<file path="src/rtl/instr_fetch_arbiter_pkg.sv">
// Shared types and sizes for the instruction fetch arbiter and its peers.
// Constants only; no logic, latency or backpressure of its own.
package instr_fetch_arbiter_pkg;

    localparam int NUM_SM = 4;
    localparam int ADDR_W = 5;
    localparam int DATA_W = 16;

    typedef enum logic [1:0] {
        ST_HALTED,
        ST_RUN,
        ST_DRAIN
    } arb_state_t;

    function automatic int idx_w(input int n);
        return (n > 1) ? $clog2(n) : 1;
    endfunction

endpackage

</file>
<file path="src/rtl/instr_fetch_arbiter_if.sv">
// Host, FSM-fetch and regfile signals of the fetch arbiter in one bundle.
// slave = arbiter view; master = host/FSM/regfile environment view.
interface instr_fetch_arbiter_if #(
    parameter int NUM_SM = instr_fetch_arbiter_pkg::NUM_SM,
    parameter int ADDR_W = instr_fetch_arbiter_pkg::ADDR_W,
    parameter int DATA_W = instr_fetch_arbiter_pkg::DATA_W
);
    logic              host_halt;
    logic              halted;
    logic              host_wr_req;
    logic [ADDR_W-1:0] host_wr_addr;
    logic [DATA_W-1:0] host_wr_data;
    logic              host_wr_ack;
    logic [NUM_SM-1:0] sm_req;
    logic [ADDR_W-1:0] sm_addr [NUM_SM];
    logic [NUM_SM-1:0] sm_gnt;
    logic [NUM_SM-1:0] sm_rvalid;
    logic [DATA_W-1:0] sm_rdata;
    logic [ADDR_W-1:0] read_addr;
    logic [DATA_W-1:0] instr_out;
    logic [ADDR_W-1:0] write_addr;
    logic [DATA_W-1:0] instr_in;
    logic              write_en;

    modport slave (
        input  host_halt, host_wr_req, host_wr_addr, host_wr_data,
        input  sm_req, sm_addr, instr_out,
        output halted, host_wr_ack, sm_gnt, sm_rvalid, sm_rdata,
        output read_addr, write_addr, instr_in, write_en
    );

    modport master (
        output host_halt, host_wr_req, host_wr_addr, host_wr_data,
        output sm_req, sm_addr, instr_out,
        input  halted, host_wr_ack, sm_gnt, sm_rvalid, sm_rdata,
        input  read_addr, write_addr, instr_in, write_en
    );

endinterface

</file>
<file path="src/rtl/instr_fetch_arbiter_rr_arbiter.sv">
// Round-robin one-hot grant over the FSM fetch requests; grant is combinational.
// Unserved requesters simply stay asserted; pointer moves past each winner.
module instr_fetch_arbiter_rr_arbiter
    import instr_fetch_arbiter_pkg::*;
#(
    parameter  int N  = NUM_SM,
    localparam int IW = idx_w(N)
) (
    input  logic          clk,
    input  logic          rst,
    input  logic          i_en,
    input  logic [N-1:0]  i_req,
    output logic [N-1:0]  o_gnt,
    output logic [IW-1:0] o_idx,
    output logic          o_any
);

    logic [IW-1:0] r_ptr;
    logic [N-1:0]  w_gnt;
    logic [IW-1:0] w_idx;
    logic          w_any;
    int            w_cand;

    // Scan from the pointer upward, wrapping; first requester found wins.
    always_comb begin
        w_gnt  = '0;
        w_idx  = '0;
        w_any  = 1'b0;
        w_cand = 0;
        for (int k = 0; k < N; k++) begin
            w_cand = (int'(r_ptr) + k) % N;
            if (i_en && !w_any && i_req[w_cand[IW-1:0]]) begin
                w_any = 1'b1;
                w_idx = w_cand[IW-1:0];
            end
        end
        if (w_any) begin
            w_gnt[w_idx] = 1'b1;
        end
    end

    always_ff @(posedge clk) begin
        if (!rst) begin
            r_ptr <= '0;
        end else if (w_any) begin
            r_ptr <= (w_idx == IW'(N - 1)) ? '0 : w_idx + IW'(1);
        end
    end

    assign o_gnt = w_gnt;
    assign o_idx = w_idx;
    assign o_any = w_any;

endmodule

</file>
<file path="src/rtl/instr_fetch_arbiter.sv">
// Shares the regfile read port among the FSMs and gates host program writes behind halt/drain.
// Grant same cycle as request, rvalid/rdata one cycle later; host writes wait (no ack) until HALTED.
module instr_fetch_arbiter #(
    parameter int NUM_SM = instr_fetch_arbiter_pkg::NUM_SM,
    parameter int ADDR_W = instr_fetch_arbiter_pkg::ADDR_W,
    parameter int DATA_W = instr_fetch_arbiter_pkg::DATA_W
) (
    input  logic                 clk,
    input  logic                 rst,
    instr_fetch_arbiter_if.slave bus
);
    import instr_fetch_arbiter_pkg::*;

    localparam int IW = idx_w(NUM_SM);

    arb_state_t        r_state;
    logic [NUM_SM-1:0] r_rvalid;
    logic [ADDR_W-1:0] r_last_addr;
    logic [NUM_SM-1:0] w_gnt;
    logic [IW-1:0]     w_idx;
    logic              w_any;
    logic              w_run;
    logic              w_wr_ok;

    assign w_run   = rst && (r_state == ST_RUN);
    assign w_wr_ok = rst && (r_state == ST_HALTED) && bus.host_wr_req;

    instr_fetch_arbiter_rr_arbiter #(
        .N (NUM_SM)
    ) u_arb (
        .clk   (clk),
        .rst   (rst),
        .i_en  (w_run),
        .i_req (bus.sm_req),
        .o_gnt (w_gnt),
        .o_idx (w_idx),
        .o_any (w_any)
    );

    // Address is steered straight through on a grant so the regfile answers next cycle.
    assign bus.sm_gnt     = w_gnt;
    assign bus.read_addr  = w_any ? bus.sm_addr[w_idx] : r_last_addr;
    assign bus.sm_rvalid  = r_rvalid;
    assign bus.sm_rdata   = (|r_rvalid) ? bus.instr_out : {DATA_W{1'b0}};

    assign bus.host_wr_ack = w_wr_ok;
    assign bus.write_en    = w_wr_ok;
    assign bus.write_addr  = bus.host_wr_addr;
    assign bus.instr_in    = bus.host_wr_data;
    assign bus.halted      = (r_state == ST_HALTED);

    always_ff @(posedge clk) begin
        if (!rst) begin
            r_state     <= ST_HALTED;
            r_rvalid    <= '0;
            r_last_addr <= '0;
        end else begin
            r_rvalid <= w_gnt;
            if (w_any) begin
                r_last_addr <= bus.sm_addr[w_idx];
            end
            // DRAIN lasts exactly one cycle so the final grant's data is delivered first.
            case (r_state)
                ST_HALTED: r_state <= bus.host_halt ? ST_HALTED : ST_RUN;
                ST_RUN:    r_state <= bus.host_halt ? ST_DRAIN : ST_RUN;
                ST_DRAIN:  r_state <= ST_HALTED;
                default:   r_state <= ST_HALTED;
            endcase
        end
    end

endmodule

</file>
<file path="src/flat_wrapper.sv">
// flat-port wrapper written by rule: the top's interface ports become plain ports
module instr_fetch_arbiter_flat import instr_fetch_arbiter_pkg::*;
#(
    parameter int NUM_SM = instr_fetch_arbiter_pkg::NUM_SM,
    parameter int ADDR_W = instr_fetch_arbiter_pkg::ADDR_W,
    parameter int DATA_W = instr_fetch_arbiter_pkg::DATA_W
)
  (clk, rst, bus_host_halt, bus_host_wr_req, bus_host_wr_addr, bus_host_wr_data, bus_sm_req, bus_sm_addr, bus_instr_out, bus_halted, bus_host_wr_ack, bus_sm_gnt, bus_sm_rvalid, bus_sm_rdata, bus_read_addr, bus_write_addr, bus_instr_in, bus_write_en);
  instr_fetch_arbiter_if #(.NUM_SM(NUM_SM), .ADDR_W(ADDR_W), .DATA_W(DATA_W)) bus_i ();
  input  logic clk;
  input  logic rst;
  input wire logic [$bits(bus_i.host_halt)-1:0] bus_host_halt;
  input wire logic [$bits(bus_i.host_wr_req)-1:0] bus_host_wr_req;
  input wire logic [$bits(bus_i.host_wr_addr)-1:0] bus_host_wr_addr;
  input wire logic [$bits(bus_i.host_wr_data)-1:0] bus_host_wr_data;
  input wire logic [$bits(bus_i.sm_req)-1:0] bus_sm_req;
  input wire logic [$bits(bus_i.sm_addr)-1:0] bus_sm_addr;
  input wire logic [$bits(bus_i.instr_out)-1:0] bus_instr_out;
  output wire logic [$bits(bus_i.halted)-1:0] bus_halted;
  output wire logic [$bits(bus_i.host_wr_ack)-1:0] bus_host_wr_ack;
  output wire logic [$bits(bus_i.sm_gnt)-1:0] bus_sm_gnt;
  output wire logic [$bits(bus_i.sm_rvalid)-1:0] bus_sm_rvalid;
  output wire logic [$bits(bus_i.sm_rdata)-1:0] bus_sm_rdata;
  output wire logic [$bits(bus_i.read_addr)-1:0] bus_read_addr;
  output wire logic [$bits(bus_i.write_addr)-1:0] bus_write_addr;
  output wire logic [$bits(bus_i.instr_in)-1:0] bus_instr_in;
  output wire logic [$bits(bus_i.write_en)-1:0] bus_write_en;
  assign bus_i.host_halt = bus_host_halt;
  assign bus_i.host_wr_req = bus_host_wr_req;
  assign bus_i.host_wr_addr = bus_host_wr_addr;
  assign bus_i.host_wr_data = bus_host_wr_data;
  assign bus_i.sm_req = bus_sm_req;
  assign bus_i.sm_addr = {>>{bus_sm_addr}};
  assign bus_i.instr_out = bus_instr_out;
  assign bus_halted = bus_i.halted;
  assign bus_host_wr_ack = bus_i.host_wr_ack;
  assign bus_sm_gnt = bus_i.sm_gnt;
  assign bus_sm_rvalid = bus_i.sm_rvalid;
  assign bus_sm_rdata = bus_i.sm_rdata;
  assign bus_read_addr = bus_i.read_addr;
  assign bus_write_addr = bus_i.write_addr;
  assign bus_instr_in = bus_i.instr_in;
  assign bus_write_en = bus_i.write_en;
  instr_fetch_arbiter #(.NUM_SM(NUM_SM), .ADDR_W(ADDR_W), .DATA_W(DATA_W)) u_core (.clk(clk), .rst(rst), .bus(bus_i));
endmodule
</file>
<file path="config.mk">
export PLATFORM = ihp-sg13g2
export DESIGN_NAME = instr_fetch_arbiter_flat
export DESIGN_NICKNAME = d
export VERILOG_FILES = /design/src/rtl/instr_fetch_arbiter_pkg.sv /design/src/rtl/instr_fetch_arbiter_if.sv /design/src/rtl/instr_fetch_arbiter_rr_arbiter.sv /design/src/rtl/instr_fetch_arbiter.sv /design/src/flat_wrapper.sv
export SDC_FILE = /design/constraint.sdc
export NUM_CORES = 1
export LEC_CHECK = 0
export BUFFER_PORTS_ARGS = -buffer_cell sg13g2_buf_2
export CORE_UTILIZATION = 40
export CTS_BUF_LIST = sg13g2_buf_8
export DETAILED_ROUTE_END_ITERATION = 10
export GPL_TIMING_DRIVEN = 1
export PLACE_DENSITY = 0.84
export SLEW_MARGIN = 10
export SYNTH_ARGS = -nofsm -noshare
export SYNTH_HDL_FRONTEND = slang
export SYNTH_SLANG_ARGS = --single-unit
</file>
<file path="constraint.sdc">
create_clock -name clk -period 1.8 [get_ports clk]
set_input_delay 0.36 -clock clk [delete_from_list [all_inputs] [get_ports clk]]
set_output_delay 0.36 -clock clk [all_outputs]
set_load 0.1 [all_outputs]
</file>
# [Yosys cells after proc, flatten, opt, wreduce, memory -nomap -nowiden]
# Cells that the tools add are included.
[totals] regBits=13 inputBits=65 out_inout_bits=53 wordCells=62
[op_classes] addsub=4 magnitude_cmp=7 eq_ne=2 muxes=28 bitwise=1 reduce_logical=16
[ops] operator="$mux W16" n=1
[ops] operator="$lt A2 B3 Y1 const B" n=5
[ops] operator="$mux W5" n=3
[ops] operator="$mux W2" n=6
[ops] operator="$logic_and A1 B1 Y1" n=11
[ops] operator="$bmux W5 S2" n=1
[ops] operator="$mux W1" n=10
[ops] operator="$bmux W1 S2" n=4
[ops] operator="$add A2 B1 Y2 const B" n=2
[ops] operator="$add A2 B2 Y2 const B" n=2
[ops] operator="$mux W4" n=1
[ops] operator="$pmux W2 S2" n=1
[ops] operator="$reduce_or A4 Y1" n=1
[ops] operator="$ge A3 B3 Y1 const B" n=1
[ops] operator="$logic_not A1 Y1" n=3
[ops] operator="$not A2 Y3" n=1
[ops] operator="$demux W1 S2" n=1
[ops] operator="$eq A2 B1 Y1 const B" n=1
[ops] operator="$eq A2 B2 Y1 const B" n=1
[ops] operator="$ge A2 B1 Y1 const B" n=1
[ops] operator="$logic_not A2 Y1" n=1

# [Logic depth before layout (Yosys ltp)]
[depth] word_depth=21 ltp_mapped=7

# [Cells and area by module]
# Synthesis repeated with hierarchy kept, for this count alone.
[unflattened] hier_cells=134 area_unflattened_um2=1919.6
[by_module_without_submodules] mod="instr_fetch_arbiter" instances=1 cells_per_inst=91 area_each_um2=1375.3 seq_area_each_um2=538.9
[by_module_without_submodules] mod="instr_fetch_arbiter_rr_arbiter" instances=1 cells_per_inst=43 area_each_um2=544.3 seq_area_each_um2=98.0

# [Worst setup path after synthesis]
# OpenSTA, ideal clock, no wires.
[synth_path] path_kind="in2out" start="input port bus_sm_req[0]" end="output port bus_read_addr[2]" t_arrival_ns=1.987 slack_ns=-0.547 stages=6 path_cell_list="mux2_1 > a221oi_1 > nand2_2 > buf_4 > and4_1 > nor3_1"
[synth_via] elab_chain_cells=21 elab_cells_between_ends=31 classes_between="20 x mux; 1 x bitwise; 10 x reduce/logical"
[synth_rtl] element="from (decl)" line="flat_wrapper.sv:16" text="input wire logic [$bits(bus_i.sm_req)-1:0] bus_sm_req;"
[synth_rtl] element="$bmux W1 S2" line="instr_fetch_arbiter_rr_arbiter.sv:32" text="if (i_en && !w_any && i_req[w_cand[IW-1:0]]) begin"
[synth_rtl] element="$mux W1 (implied by the code)" line="instr_fetch_arbiter_rr_arbiter.sv:32"
[synth_rtl] element="$logic_and A1 B1 Y1" line="instr_fetch_arbiter_rr_arbiter.sv:32"
[synth_rtl] element="$mux W1" line="instr_fetch_arbiter_rr_arbiter.sv:32"
[synth_rtl] element="$logic_not A1 Y1" line="instr_fetch_arbiter_rr_arbiter.sv:32"
[synth_rtl] element="$logic_and A1 B1 Y1 (2 in a row)" line="instr_fetch_arbiter_rr_arbiter.sv:32"
[synth_rtl] element="$mux W1" line="instr_fetch_arbiter_rr_arbiter.sv:32"
[synth_rtl] element="$logic_not A1 Y1" line="instr_fetch_arbiter_rr_arbiter.sv:32"
[synth_rtl] element="$logic_and A1 B1 Y1 (2 in a row)" line="instr_fetch_arbiter_rr_arbiter.sv:32"
[synth_rtl] element="$mux W1" line="instr_fetch_arbiter_rr_arbiter.sv:32"
[synth_rtl] element="$logic_not A1 Y1" line="instr_fetch_arbiter_rr_arbiter.sv:32"
[synth_rtl] element="$logic_and A1 B1 Y1 (2 in a row)" line="instr_fetch_arbiter_rr_arbiter.sv:32"
[synth_rtl] element="$mux W2" line="instr_fetch_arbiter_rr_arbiter.sv:32"
[synth_rtl] element="$not A2 Y3 (implied by the code)" line="instr_fetch_arbiter.sv:42" text="assign bus.read_addr = w_any ? bus.sm_addr[w_idx] : r_last_addr;"
[synth_rtl] element="$bmux W5 S2" line="instr_fetch_arbiter.sv:42"
[synth_rtl] element="$mux W5 (implied by the code) (2 in a row)" line="instr_fetch_arbiter.sv:42"
[synth_rtl] element="$mux W5 (*)" line="instr_fetch_arbiter.sv:42"
[synth_rtl] element="to (decl)" line="flat_wrapper.sv:24" text="output wire logic [$bits(bus_i.read_addr)-1:0] bus_read_addr;"
# Every way passes the cells marked *; elsewhere a longest branch is shown, timed or not. The select of a mux whose other input is x is not followed.

# [Final worst setup path]
[layout_path] start="input port bus_sm_req[2]" end="output port bus_read_addr[3]"
# Same word-level chain as after synthesis.

==> impl_summary.md <==
Outcome
The flow ran to the end, and the final reports show no timing, DRC or antenna violations.

Setup path
The worst register-to-register path has a depth of 7. Walking the worst path, the cells encountered are buf_2 > mux2_1 > a221oi_1 > buf_2 > a21o_1 > a221oi_1 > buf_2 > nor3_2 > buf_16. The startpoint identified for the worst register-to-register timing path is u_core.u_arb.r_ptr[1]. The startpoint type of the worst setup path is an input pin. The maximum single-stage delay on the critical path is 0.17 ns.

Among the stages of the critical path, the cell type that occurs most often is buf_2. The top fanout value on the critical path is 5. The worst setup path is captured at an output port.

In this run the critical register-to-register path is captured at u_core.r_last_addr[0]. The critical path is of the input pin to output port type. At the worst endpoint, the arrival time is 1.44 ns. Data on the critical path is required at its endpoint by 1.44 ns. For flop-to-flop paths, the worst setup slack is 0.45 ns.

The slowest library cell on the worst path is a221oi_1.

GRT
Across every metal layer, demand over resource in global routing totals 0.07089. The global-route wire length before repair is 8474 µm. The number of antenna violations at the first check in global routing was 0. The aggregate global routing overflow is 0. The largest net degree at the start of global routing is 9.

The number of global-route vias before repair is 1262.

Clock tree
CTS saw 13 sinks. The tree is rooted in a buf_8. Clock tree synthesis inserted a total of 3 buffers. The worst-case clock buffer depth is 2. TritonCTS built the clock tree. In this run the number of H-tree levels came out at 1.

At the later pin of the worst-skew pair, clock insertion delay measures 0.13 ns. Clock-pin slew was measured on the worst setup and hold paths at 0.03 ns.

STA
Based on the critical path, the design can be clocked at up to 555.9 MHz. After layout, the minimum clock period comes to 1.799 ns. The transition time at the pin with the least slew margin is 0.2800 ns.

The count of endpoints failing setup in the final report is 0. Headroom to the max-slew limit came out at 0.8883. The post-route worst setup slack is 0.001164 ns. The worst hold-check slack is 0.3557 ns.

Of the available clock period, the critical path in the final layout requires 0.9994. The max-fanout violation count was 0. The total count of hold-check failures in the final report is 0. Setup repair after global routing could not meet its margin everywhere.

The number of pins exceeding their max-slew limit in the final report is 0. For the final database, setup skew stands at 0.003467 ns.

Final layout
Relative to the synthesized area, the layout overhead comes to 63.62%. The final design area excluding fillers is 0.003150 mm². The number of standard cells in the layout, taps in and fillers out is 240.

0 antenna diodes ended up in the layout. After filler insertion, the fill cell instance count of the layout stands at 229. The share of cells above drive strength 1 is 0.4458.

At the end of the flow, the number of nets in the layout was 306.

Place
The last weighted congestion value of the routability-driven placer is 0.5570. The area after detailed placement is 0.002903 mm². The count of port buffers added during placement is 75. Timing analysis after detailed placement gives a worst setup slack of -0.01866 ns. Detailed placement finished with a half-perimeter wire length of 4682 µm. Including well taps, the total number of placed cells is 224.

Synthesis
Counting flops and latches in the post-synthesis netlist gives 13. The sequential area share after synthesis is 0.3308. The gate count of the mapped netlist is 151. The number of warnings reported in the yosys synthesis log is 1.

The count of different cell masters after synthesis is 27. The dominant combinational cell family by area after synthesis is simple AND/OR/NAND/NOR gates. The proportion of synthesized area in mux cells is 0.009425.

The compound-cell area share of the yosys netlist is 0.1244. A synthesized cell averages 12.75 µm². The netlist area before placement is 0.001925 mm².

Of the total synthesized cell area, the portion taken by XOR and XNOR cells is 0.007540. The most used flip-flop cell after synthesis is dfrbpq_1. Of the total synthesized cell area, the portion taken by AND, OR, NAND and NOR gates is 0.3902.

Route
Summed over all layers, the routed wires come to 5960 µm. The average detailed-routed wire length per instance is 24.83 µm. The post-detailed-route DRC marker count is 0. The number of routed nets with antenna violations is 0. The per-cell via count in the routed design is 5.513. The number of vias after detailed routing is 1323. The number of DRC markers after the initial detailed-route iteration is 98. The pre-antenna-repair detailed-routing pass consisted of 4 iterations.

Power and ir drop
Summed over all cells, the static leakage comes to 104.0 nW. Dividing total power by cell area gives a power density of 295.3 mW/mm². The peak supply drop is 3.219 mV.

Floorplanning
The number of tapcells is 0. The vertical die dimension is 104.4 µm. The die covers 0.01089 mm². The initial standard-cell utilization of the core is 0.4364. The region available for standard cell placement spans 0.004411 mm². The top-level port count is 118. The floorplan row count is 17. The die boundary width is 104.4 µm.

Worst hold path
The destination of the worst hold path is u_core.u_arb.r_ptr[1]. Counting instances, the worst hold path has a depth of 2. The path category of the worst min-delay check is flop to flop. The startpoint identified for the worst hold timing path is u_core.u_arb.r_ptr[1].

Flow run
The count of maximum capacitance violations is 0.
==> cell families (layout without fill, tap and decap cells) <==
family          Yosys count  count (layout)
flops                    13              13
xor+xnor                  1               1
simple gates             78              78
mux                       1               1
compound gates           21              21
buf+inv                  36             113
other cells               1              13
==> cell type report <==
cell class | count | area [µm²] | share of cell area
inverters | 8 | 45.36 | 0.01440
clock buffers | 3 | 70.76 | 0.02247
flip-flops and latches | 13 | 638.7 | 0.2028
multi-input cells | 101 | 1129 | 0.3583
tie cells | 13 | 94.35 | 0.02995
clock inverters | 1 | 5.443 | 0.001728
repair buffers | 101 | 1167 | 0.3704
==> power by group <==
| group | switching, mW | internal, mW |
|---|---|---|
| Combinational | 0.196 | 0.123 |
| Sequential | 0.00492 | 0.405 |
| Clock | 0.0763 | 0.125 |
| Total | 0.277 | 0.653 |
==> layout by cell type, fill, tap and decap left out, drive strengths merged <==
master and instances:
a21o 4, a21oi 4, a221oi 6, a22oi 1, and2 5, and4 6
buf 104, dfrbpq 13, inv 9, mux2 1, nand2 3, nand2b 2
nand3 7, nand3b 1, nor2 12, nor2b 26, nor3 6, nor4 7
o21ai 6, or2 1, or3 2, tiehi 13, xnor2 1
==> worst max-delay path by stage <==
stage	depth (start not counted)	slack [ns]	endpoint	from
final	9	0.001	bus_read_addr[3]	bus_sm_req[2]
after global routing	9	-0.08	bus_read_addr[3]	rst
after CTS	8	0.002	bus_read_addr[1]	bus_sm_req[2]
after detailed placement	8	-0.02	bus_read_addr[2]	bus_sm_req[0]
after global placement	8	0.01	bus_read_addr[0]	bus_sm_req[0]
after floorplan	5	-0.12	bus_sm_gnt[3]	bus_sm_req[0]
==> what timing repair did <==
action | CTS | global route
endpoints found under the setup margin | 5 | 8
setup buffers | 1 | 11
pin swaps | 1 | 21
resized for setup | 2 | 11
hold buffers | 0 | 0
==> state kept, by name, indices dropped and copies added, names as in the netlist <==
register and count:
u_core.bus.sm_rvalid 4, u_core.r_last_addr 5, u_core.r_state 2, u_core.u_arb.r_ptr 2
==> per-stage QoR <==
| step | total power, mW | TNS, ns | utilization |
|---|---|---|---|
| floorplan | 0.6944 | -0.8498 | - |
| global placement | 0.7124 | 0 | 0.6582 |
| detailed placement | 0.7167 | -0.02222 | 0.6582 |
| CTS | 0.9179 | 0 | 0.6787 |
| global route | 0.9569 | -0.3864 | 0.7141 |
| finish | 0.9302 | 0 | 0.7141 |
==> cells in the mapped netlist, types with 5 or more instances <==
library cell | count | share of area
nor2b_1 | 26 | 0.12
buf_1 | 25 | 0.094
dfrbpq_1 | 13 | 0.33
nor2_1 | 12 | 0.045
inv_1 | 8 | 0.023
nand3_1 | 7 | 0.033
a221oi_1 | 6 | 0.045
and4_1 | 6 | 0.045
nor3_1 | 6 | 0.028
nor4_1 | 6 | 0.034
o21ai_1 | 6 | 0.028
and2_1 | 5 | 0.024
==> worst max-delay path, delay by kind of cell <==
| kind | cells | cell delay (ns) |
|---|---|---|
| and+or+nand+nor | 1 | 0.14 |
| buffers and inverters | 4 | 0.46 |
| AOI/OAI and AO/OA | 3 | 0.36 |
| muxes | 1 | 0.12 |
==> per-layer routing <==
layer,global-route usage,routed length [µm]
Metal2,0.1860,3360
Metal3,0.1052,2453
Metal4,0.003138,146
Metal5,0,0
(Power assumes the default switching activity.)
